<file path="config.mk">
export PLATFORM = asap7
export DESIGN_NAME = uart_tx_arbiter
export DESIGN_NICKNAME = d
export VERILOG_FILES = /design/src/rtl/uart_tx_arbiter_pkg.sv /design/src/rtl/arb_timeout_cnt.sv /design/src/rtl/uart_tx_arbiter.sv
export SDC_FILE = /design/constraint.sdc
export NUM_CORES = 1
export LEC_CHECK = 0
export BUFFER_PORTS_ARGS = -buffer_cell BUFx4_ASAP7_75t_R
export CAP_MARGIN = 30
export CORE_MARGIN = 0.5
export CORE_UTILIZATION = 58
export CORNER = BC
export CTS_CLUSTER_DIAMETER = 20
export DETAILED_ROUTE_END_ITERATION = 7
export PLACE_DENSITY = 0.89
export RECOVER_POWER = 100
export REMOVE_ABC_BUFFERS = 1
export SYNTH_ARGS = -nofsm -noshare
export SYNTH_HDL_FRONTEND = slang
export SYNTH_SLANG_ARGS = --single-unit
</file>
<file path="constraint.sdc">
# times in ps, capacitances in fF
create_clock -name clk -period 590 [get_ports clk]
set_clock_uncertainty 5 [all_clocks]
set_input_delay 59 -clock clk [delete_from_list [all_inputs] [get_ports clk]]
set_output_delay 59 -clock clk [all_outputs]
set_load 3 [all_outputs]
</file>
<file path="src/rtl/uart_tx_arbiter_pkg.sv">
// Shared definitions for the UART transmit arbiter.
//   arb_state_e     : arbiter FSM states (idle, one-cycle start, wait for done)
//   DefaultDataW    : default byte width carried to the transmitter
//   DefaultTimeout  : default idle cycles a locked owner may hold the grant
package uart_tx_arbiter_pkg;

   typedef enum logic [1:0] {
      StIdle = 2'd0,
      StSend = 2'd1,
      StWait = 2'd2
   } arb_state_e;

   localparam int unsigned DefaultDataW   = 8;
   localparam int unsigned DefaultTimeout = 1023;

endpackage

</file>
<file path="src/rtl/arb_timeout_cnt.sv">
// Lock timeout counter for the UART transmit arbiter.
// Counts enabled cycles and saturates at TIMEOUT (never wraps).
// Ports:
//   clk     : clock
//   reset   : asynchronous active-low reset
//   clear   : synchronous clear, wins over enable
//   enable  : count this cycle
//   expired : counter has reached TIMEOUT
module arb_timeout_cnt
   import uart_tx_arbiter_pkg::*;
#(
   parameter int unsigned TIMEOUT = DefaultTimeout
) (
   input  logic clk,
   input  logic reset,
   input  logic clear,
   input  logic enable,
   output logic expired
);

   localparam int unsigned CntW = (TIMEOUT < 1) ? 1 : $clog2(TIMEOUT + 1);
   localparam logic [CntW-1:0] Limit = CntW'(TIMEOUT);

   logic [CntW-1:0] cnt_q;

   assign expired = (cnt_q == Limit);

   always_ff @(posedge clk or negedge reset) begin
      if (!reset) begin
         cnt_q <= '0;
      end else if (clear) begin
         cnt_q <= '0;
      end else if (enable && !expired) begin
         cnt_q <= cnt_q + 1'b1;
      end
   end

endmodule

</file>
<file path="src/rtl/uart_tx_arbiter.sv">
// Two-requester arbiter in front of a UART transmitter.
// Grants one byte source at a time (round-robin when both are valid), locks the
// owner until the byte flagged last has been sent, and drops a lock that sits
// idle for TIMEOUT cycles.
// Ports:
//   clk, reset                      : clock, asynchronous active-low reset
//   reqN_valid/data/last            : byte offered by requester N
//   reqN_ready                      : byte from requester N accepted this cycle
//   tx_start, tx_data               : start pulse and held byte to the transmitter
//   tx_done                         : end-of-stop-bit pulse from the transmitter
//   grant                           : one-hot current owner, 00 when free
//   lock_err                        : one-cycle pulse when a locked owner times out
module uart_tx_arbiter
   import uart_tx_arbiter_pkg::*;
#(
   parameter int unsigned DATA_W  = DefaultDataW,
   parameter int unsigned TIMEOUT = DefaultTimeout
) (
   input  logic              clk,
   input  logic              reset,
   input  logic              req0_valid,
   input  logic [DATA_W-1:0] req0_data,
   input  logic              req0_last,
   output logic              req0_ready,
   input  logic              req1_valid,
   input  logic [DATA_W-1:0] req1_data,
   input  logic              req1_last,
   output logic              req1_ready,
   output logic              tx_start,
   output logic [DATA_W-1:0] tx_data,
   input  logic              tx_done,
   output logic [1:0]        grant,
   output logic              lock_err
);

   arb_state_e        state_q, state_d;
   logic [1:0]        grant_q, grant_d;
   logic              lock_q, lock_d;
   logic              rr_q, rr_d;      // 0: favour req0, 1: favour req1
   logic              last_q, last_d;
   logic [DATA_W-1:0] tx_data_q, tx_data_d;

   logic sel0, sel1;
   logic cnt_clear, cnt_enable, cnt_expired;

   assign cnt_enable = (state_q == StIdle) && lock_q;

   arb_timeout_cnt #(
      .TIMEOUT (TIMEOUT)
   ) u_timeout_cnt (
      .clk     (clk),
      .reset   (reset),
      .clear   (cnt_clear),
      .enable  (cnt_enable),
      .expired (cnt_expired)
   );

   always_comb begin
      state_d   = state_q;
      grant_d   = grant_q;
      lock_d    = lock_q;
      rr_d      = rr_q;
      last_d    = last_q;
      tx_data_d = tx_data_q;
      sel0      = 1'b0;
      sel1      = 1'b0;
      cnt_clear = 1'b0;
      lock_err  = 1'b0;

      unique case (state_q)
         StIdle: begin
            if (lock_q) begin
               // Only the locked owner may continue its packet.
               sel0 = grant_q[0] & req0_valid;
               sel1 = grant_q[1] & req1_valid;
               // A transfer in the expiry cycle takes precedence over the timeout.
               if (!(sel0 || sel1) && cnt_expired) begin
                  lock_err  = 1'b1;
                  lock_d    = 1'b0;
                  grant_d   = 2'b00;
                  rr_d      = grant_q[0];
                  cnt_clear = 1'b1;
               end
            end else if (req0_valid && req1_valid) begin
               sel0 = ~rr_q;
               sel1 = rr_q;
            end else begin
               sel0 = req0_valid;
               sel1 = req1_valid;
            end

            if (sel0 || sel1) begin
               tx_data_d = sel0 ? req0_data : req1_data;
               last_d    = sel0 ? req0_last : req1_last;
               grant_d   = {sel1, sel0};
               lock_d    = 1'b1;
               cnt_clear = 1'b1;
               state_d   = StSend;
            end
         end

         StSend: begin
            state_d = StWait;
         end

         StWait: begin
            if (tx_done) begin
               state_d = StIdle;
               if (last_q) begin
                  lock_d    = 1'b0;
                  grant_d   = 2'b00;
                  rr_d      = grant_q[0];
                  cnt_clear = 1'b1;
               end
            end
         end

         default: begin
            state_d = StIdle;
         end
      endcase
   end

   always_ff @(posedge clk or negedge reset) begin
      if (!reset) begin
         state_q   <= StIdle;
         grant_q   <= 2'b00;
         lock_q    <= 1'b0;
         rr_q      <= 1'b0;
         last_q    <= 1'b0;
         tx_data_q <= '0;
      end else begin
         state_q   <= state_d;
         grant_q   <= grant_d;
         lock_q    <= lock_d;
         rr_q      <= rr_d;
         last_q    <= last_d;
         tx_data_q <= tx_data_d;
      end
   end

   // Ready is combinational from valid, so hold it low while reset is asserted.
   assign req0_ready = sel0 & reset;
   assign req1_ready = sel1 & reset;
   assign tx_start   = (state_q == StSend);
   assign tx_data    = tx_data_q;
   assign grant      = grant_q;

endmodule

</file>
==> results of run 1 <==
synthesized netlist by cell type:
cell type | count | area (sq um)
BUFx6f | 2 | 0.292
OAI21x1 | 6 | 0.700
OA211x2 | 2 | 0.233
AND4x1 | 2 | 0.204
DFFASRHQNx1 | 25 | 9.48
OA21x2 | 13 | 1.33
BUFx2 | 6 | 0.437
AO221x2 | 1 | 0.160
OR3x1 | 3 | 0.262
AOI221x1 | 1 | 0.204
OR2x2 | 3 | 0.262
OR5x1 | 1 | 0.117
AOI211x1 | 1 | 0.175
AND2x2 | 5 | 0.437
NOR2x1 | 2 | 0.175
OA221x2 | 1 | 0.233
OR4x1 | 6 | 0.612
AOI21x1 | 4 | 0.467
NOR3x1 | 1 | 0.160
AND3x1 | 15 | 1.31
AO221x1 | 1 | 0.146
AO21x1 | 19 | 1.66
NAND2x1 | 7 | 0.612
TIEHIx1 | 1 | 0.0437
AO32x1 | 1 | 0.117
OR4x2 | 1 | 0.117
INVx1 | 17 | 0.744
XOR2x2 | 2 | 0.321
kinds of logic (layout without fill, tap and decap cells):
kind of cell,after synthesis,after routing,synth area share (%)
flip-flops,25,25,45.1
other,1,25,0.208
buffers and inverters,25,57,7.01
AND/OR/NAND/NOR,46,46,20.3
AO/OA/AOI/OAI,50,50,25.8
XOR/XNOR,2,2,1.53
layer usage:
layer / vias to the layer above / global-route usage [%]
M1: 610 / -
M2: 875 / 22.7
M3: 115 / 20.8
M4: 32 / 2.56
M5: 0 / 4.81
M6: 0 / 0
M7: - / 0
sequential cells by signal, summed over array words and instances, names as in the netlist:
name	count
tx_data	8
u_timeout_cnt.cnt_q	10
lock_q	1
state_q	2
rr_q	1
last_q	1
grant	2
stage by stage:
| stage | power (mW) | hold slack (ps) | utilization, % | cells |
|---|---|---|---|---|
| floorplan | 0.270 | 36.0 | - | 165 |
| global placement | 0.315 | 37.4 | 74.5 | 245 |
| detailed placement | 0.318 | 38.9 | 74.5 | 245 |
| CTS | 0.356 | 20.0 | 75.8 | 249 |
| global route | 0.367 | 24.3 | 75.7 | 249 |
| finish | 0.355 | 21.7 | 75.7 | 249 |
worst min path at each step:
stage,from,slack [ps],end,depth (start not counted)
2_1_floorplan,u_timeout_cnt.cnt_q[9],36,u_timeout_cnt.cnt_q[9],1
3_3_place_gp,u_timeout_cnt.cnt_q[9],37,u_timeout_cnt.cnt_q[9],1
3_5_place_dp,u_timeout_cnt.cnt_q[9],39,u_timeout_cnt.cnt_q[9],1
4_1_cts,reset,20,u_timeout_cnt.cnt_q[7],1
5_1_grt,reset,24,u_timeout_cnt.cnt_q[7],1
6_report,reset,22,u_timeout_cnt.cnt_q[7],1
power by group:
group / internal (mW) / total (mW) / switching, mW / leakage, nW
combinational: 0.102 / 0.205 / 0.104 / 9.53
clock: 0.0185 / 0.0385 / 0.0200 / 0.359
sequential: 0.0921 / 0.112 / 0.0194 / 2.81
total: 0.212 / 0.355 / 0.143 / 12.7
cell type report:
class / count / area share (%)
multi-input combinational: 98 / 37.5
tie: 25 / 4.10
sequential: 25 / 35.5
inverter: 17 / 2.79
tap: 44 / 4.81
timing repair buffer: 36 / 13.7
clock buffer: 4 / 1.69
==> impl_results.md, run 1 <==
- Initial core utilization: 59.5%
- Slew Viols, Final: 0
- Clock slew at reported path FFs: 32 ps
- Total wire length: 379 um
- Status: completed
- Die ar.: 49.3 sq um
- Hold_buf cts: 0
- Post-route DRC: 0
- RSZ-0062 raised after global routing: false
- Largest net degree at the start of global routing: 28
- First-pass GRT wire length: 640 um
- Crit. path cell count: 4
- Final HPWL from detailed placement: 291 um
- Critical Path End Type: output pin
- Fmax: 3.51 GHz
- Post-Synthesis Cells: 149
- Area taken by multi-input logic gates: 10.0 sq um
- I/O pin count: 37
- Highest Signal Layer: M5
- Post-Syn Area: 21.0 sq um
- Critical Path Sink: lock_err
- CTS Buf Count: 3
- Synth cell types: 28
- Commonest cells after routing, fill and taps aside: 35 x BUFx4, 25 x DFFASRHQNx1, 25 x TIEHIx1
- Slack of the worst reg-to-reg path: 346 ps
- Seq. cell area: 9.48 sq um
- Final antenna-violating net count: 0
- Routed wl M4: 34 um
- # port buffers: 36
- Routed wl M3: 195 um
- Buf/Inv on CP: 1
- Avg Cell Area, Syn: 0.141 sq um
- Area delta synth->final: 27.1%
- Gr ovfl total: 0
- Vias in the first global route: 1527
- Rows: 22
- GRT Resource Usage Total: 10.3%
- Worst EP arrival: 221 ps
- Crit path kind: reg -> out
- CP max FO: 8
- CP max stage cell: DFFASRHQNx1
- Worst Hold Class: in -> async
- Core area: 35.3 sq um
- Average wire per standard cell: 1.52 um
- Placed cell area: 26.3 sq um
- Final setup TNS: 0 ps
- Worst EP required: 526 ps
- PD cells: 13300 nW/um^2
- Cts repair resizes: 0
- Period utilization: 48.3%
- Min cycle time layout: 285 ps
- Fillcell total: 163
- P_leak: 12.7 nW
- Synth warn: 1
- Clock sinks: 25
- H-tree Lvls: 1
- Final nets: 229
- Reg2reg end: u_timeout_cnt.cnt_q[8]
- Register area share after synthesis: 45.1%
- Seq cells post-synth: 25
- Via/cell ratio: 6.55
- Maximum Capacitance Violations: 0
- Reg-to-reg critical path startpoint: u_timeout_cnt.cnt_q[0]
- Postcts setup bufs: 0
- Post-place setup slack: 349 ps
- Pre-antenna DRT Iters: 4
- Clock Root Buffer: BUFx2
- Final hold vios: 0
- Worst-margin pin slew: 87.7 ps
- Die Width: 7.02 um
- Clock latency on the worst-skew pair: 38 ps
- Worst rel slew slack: 72.6%
- Routability cong.: 0.476
- Max IR drop VDD: 3830 uV
- Post-Layout Inst Area: 26.7 sq um
- Drt initial violations: 39
- Commonest non-fill, non-tap cell in the layout: BUFx4
- Worst-path cell chain: OR4x2 -> OR4x1 -> NOR2x1 -> BUFx4
- Final Setup Violations: 0
- Largest buffer count on any clock path: 2
- Share of layout cells above drive strength 1: 32.7%
- CP delay by family, top: simple AND/OR/NAND/NOR gates
- M2 Wirelength: 125 um
- Min setup slack post-route: 305 ps
- R2r worst-path depth: 5
- Via count: 1632
- Crit start category: flip-flop
- Die Y: 7.02 um
- CP peak stage delay: 61 ps
- CTS tree: done
- Antenna Cells: 0
- Crit path launch: u_timeout_cnt.cnt_q[0]
Note: power is estimated with default switching activity, not from simulation.
==> inputs of run 2 (changes only) <==
--- a/config.mk
+++ b/config.mk
@@ -8,11 +8,11 @@
 export BUFFER_PORTS_ARGS = -buffer_cell BUFx4_ASAP7_75t_R
 export CAP_MARGIN = 30
 export CORE_MARGIN = 0.5
-export CORE_UTILIZATION = 58
+export CORE_UTILIZATION = 54
 export CORNER = BC
 export CTS_CLUSTER_DIAMETER = 20
 export DETAILED_ROUTE_END_ITERATION = 7
-export PLACE_DENSITY = 0.89
+export PLACE_DENSITY = 0.84
 export RECOVER_POWER = 100
 export REMOVE_ABC_BUFFERS = 1
 export SYNTH_ARGS = -nofsm -noshare
==> constraint.sdc (replaced) <==
# times in ps, capacitances in fF
create_clock -name clk -period 270 [get_ports clk]
set_clock_uncertainty 5 [all_clocks]
set_input_delay 27 -clock clk [delete_from_list [all_inputs] [get_ports clk]]
set_output_delay 27 -clock clk [all_outputs]
set_load 3 [all_outputs]
==> run 2 against run 1 <==
Register-to-register slack worse by 310 ps. Clock-buffer cell count unchanged. Sequential share of layout area down 0.097 points. Largest cell class unchanged.
==> impl_results.md, run 2 (synthesis gave the netlist of run 1 again) <==
- M3 Usage GRT: 22.6% (+1.8 points)
- Crit path kind: reg -> out
- Largest buffer count on any clock path: 2 (unchanged)
- Commonest non-fill, non-tap cell in the layout: BUFx4
- Worst-margin pin slew: 85.8 ps (-1.96 ps)
- First-pass GRT wire length: 681 um (+6.4%)
- Commonest cells after routing, fill and taps aside: 35 x BUFx4, 25 x DFFASRHQNx1, 25 x TIEHIx1
- Max IR drop VDD: 9140 uV (+140%)
- # port buffers: 36 (unchanged)
- Final hold vios: 0 (unchanged)
- Critical Path End Type: output pin
- Final nets: 232 (+1.3%)
- I/O pin count: 37 (unchanged)
- Clock slew at reported path FFs: 31 ps (about the same)
- Gr busiest metal: M2
- Postcts setup bufs: 0 (unchanged)
- Area delta synth->final: 27.4%
- Slack of the worst reg-to-reg path: 34 ps (-312 ps)
- Core area: 36.6 sq um (+3.6%)
- GRT Resource Usage Total: 10.5% (+0.15 points)
- Die Y: 7.24 um (+3.1%)
- Via/cell ratio: 6.47 (-1.3%)
- Min cycle time layout: 241 ps
- HP Start: req1_data[6]
- Final antenna-violating net count: 0 (unchanged)
- Biggest register: u_timeout_cnt.cnt_q
- CTS Buf Count: 3 (unchanged)
- Min-Delay Path Depth: 3
- Placed cell area: 26.4 sq um (+0.33%)
- Via count: 1630 (-0.12%)
- Clock latency on the worst-skew pair: 37 ps (about the same)
- Largest net degree at the start of global routing: 28 (unchanged)
- Final HPWL from detailed placement: 303 um (+4.4%)
- Routability cong.: 0.487 (+2.3%)
- Final core occ: 73.2% (-2.5 points)
- Worst EP required: 238 ps (-288 ps)
- Hold Crit Endpoint: tx_data[6]
- R2r worst-path depth: 5 (unchanged)
- Drt initial violations: 83 (+110%)
- Die Width: 7.24 um (+3.1%)
- Cell Count, Final, Fillers Out: 252 (+1.2%)
- Reg2reg end: grant[0]
- Pre-antenna DRT Iters: 4 (unchanged)
- Cells after DPL: 246 (+0.41%)
- CTS tree: done
- Worst Hold Class: in -> reg
- Initial core utilization: 57.5% (-2.1 points)
- Total wire length: 410 um (+8.2%)
- Worst EP arrival: 209 ps (-12 ps)
- Average wire per standard cell: 1.63 um (+6.9%)
- H-tree Lvls: 1 (unchanged)
- Reg-to-reg critical path startpoint: u_timeout_cnt.cnt_q[2]
- Cts repair resizes: 0 (unchanged)
- Post-route DRC: 0 (unchanged)
- Vias in the first global route: 1628 (+6.6%)
- Rows: 22 (unchanged)
- Final setup TNS: 0 ps (unchanged)
- Worst rel slew slack: 73.2% (+0.61 points)
- Status: completed
- PD cells: 28500 nW/um^2 (+110%)
- Share of layout cells above drive strength 1: 33.7% (+0.97 points)
- Crit start category: flip-flop
- P_leak: 12.7 nW (-0.22%)
- M2 GRT Util: 22.8% (+0.18 points)
- Hold_buf cts: 1 (+1)
- Die ar.: 52.4 sq um (+6.3%)
- Antenna Cells: 0 (unchanged)
- Clock sinks: 25 (unchanged)
- Period utilization: 89.4%
- Final Setup Violations: 0 (unchanged)
- Grt M4 use: 2.30% (-0.26 points)
- Slew Viols, Final: 0 (unchanged)
- Max FFs per register: 10 (unchanged)
- CP max FO: 8 (unchanged)
- Clock Root Buffer: BUFx2
- Maximum Capacitance Violations: 0 (unchanged)
- Post-Layout Inst Area: 26.8 sq um (+0.27%)
- RSZ-0062 raised after global routing: false
- Fmax: 4.14 GHz
- Gr ovfl total: 0 (unchanged)
-- run 2: cell types whose count changed in the layout (fill, tap and decap cells not counted), sizes merged --
cell / before / now
BUF: 40 / 43
-- run 2: how the worst max path moves through the flow --
| stage | start | to | depth (start not counted) | slack [ps] |
|---|---|---|---|---|
| after floorplan | u_timeout_cnt.cnt_q[0] | u_timeout_cnt.cnt_q[8] | 5 | 38 |
| after global placement | u_timeout_cnt.cnt_q[2] | u_timeout_cnt.cnt_q[8] | 5 | 43 |
| after detailed placement | u_timeout_cnt.cnt_q[1] | u_timeout_cnt.cnt_q[8] | 5 | 39 |
| after CTS | u_timeout_cnt.cnt_q[1] | lock_err | 4 | 29 |
| after global routing | u_timeout_cnt.cnt_q[1] | lock_err | 4 | 23 |
| final | u_timeout_cnt.cnt_q[2] | lock_err | 4 | 29 |
-- run 2: worst max-delay path, cell delays in order, from the launching register on --
cell	delay [ps]
DFFASRHQNx1	54
OR4x2	39
OR4x1	46
NOR2x1	12
BUFx4	20
-- run 2: power by group --
part           total [mW]  internal, mW  leakage (nW)  switching, mW
combinational       0.462         0.226          9.68          0.236
clock              0.0616        0.0199         0.174         0.0417
sequential          0.239         0.201          2.81         0.0376
total               0.763         0.447          12.7          0.316
-- run 2: metal layers --
layer	part of all wire [%]	wire, um
M5	3.7	15
M3	53	217
M2	35	142
M6	0	0
M7	0	0
M4	8.3	34
-- run 2: layout make-up --
| class | instances | area [sq um] |
|---|---|---|
| Clock buffer | 4 | 0.292 |
| Fill cell | 176 | 9.80 |
| Inverter | 17 | 0.744 |
| Multi-Input combinational cell | 98 | 10.0 |
| Sequential cell | 25 | 9.48 |
| Tap cell | 44 | 1.28 |
| Tie cell | 25 | 1.09 |
| Timing Repair Buffer | 39 | 3.88 |
-- run 2: per-stage QoR --
step,power (mW),setup WS (ps),hold slack [ps]
after floorplan,0.590,37.6,5.10
after CTS,0.763,28.8,0.567
after detailed placement,0.703,38.9,31.2
final,0.763,28.7,15.7
after global routing,0.789,23.1,13.8
after global placement,0.695,43.4,31.1
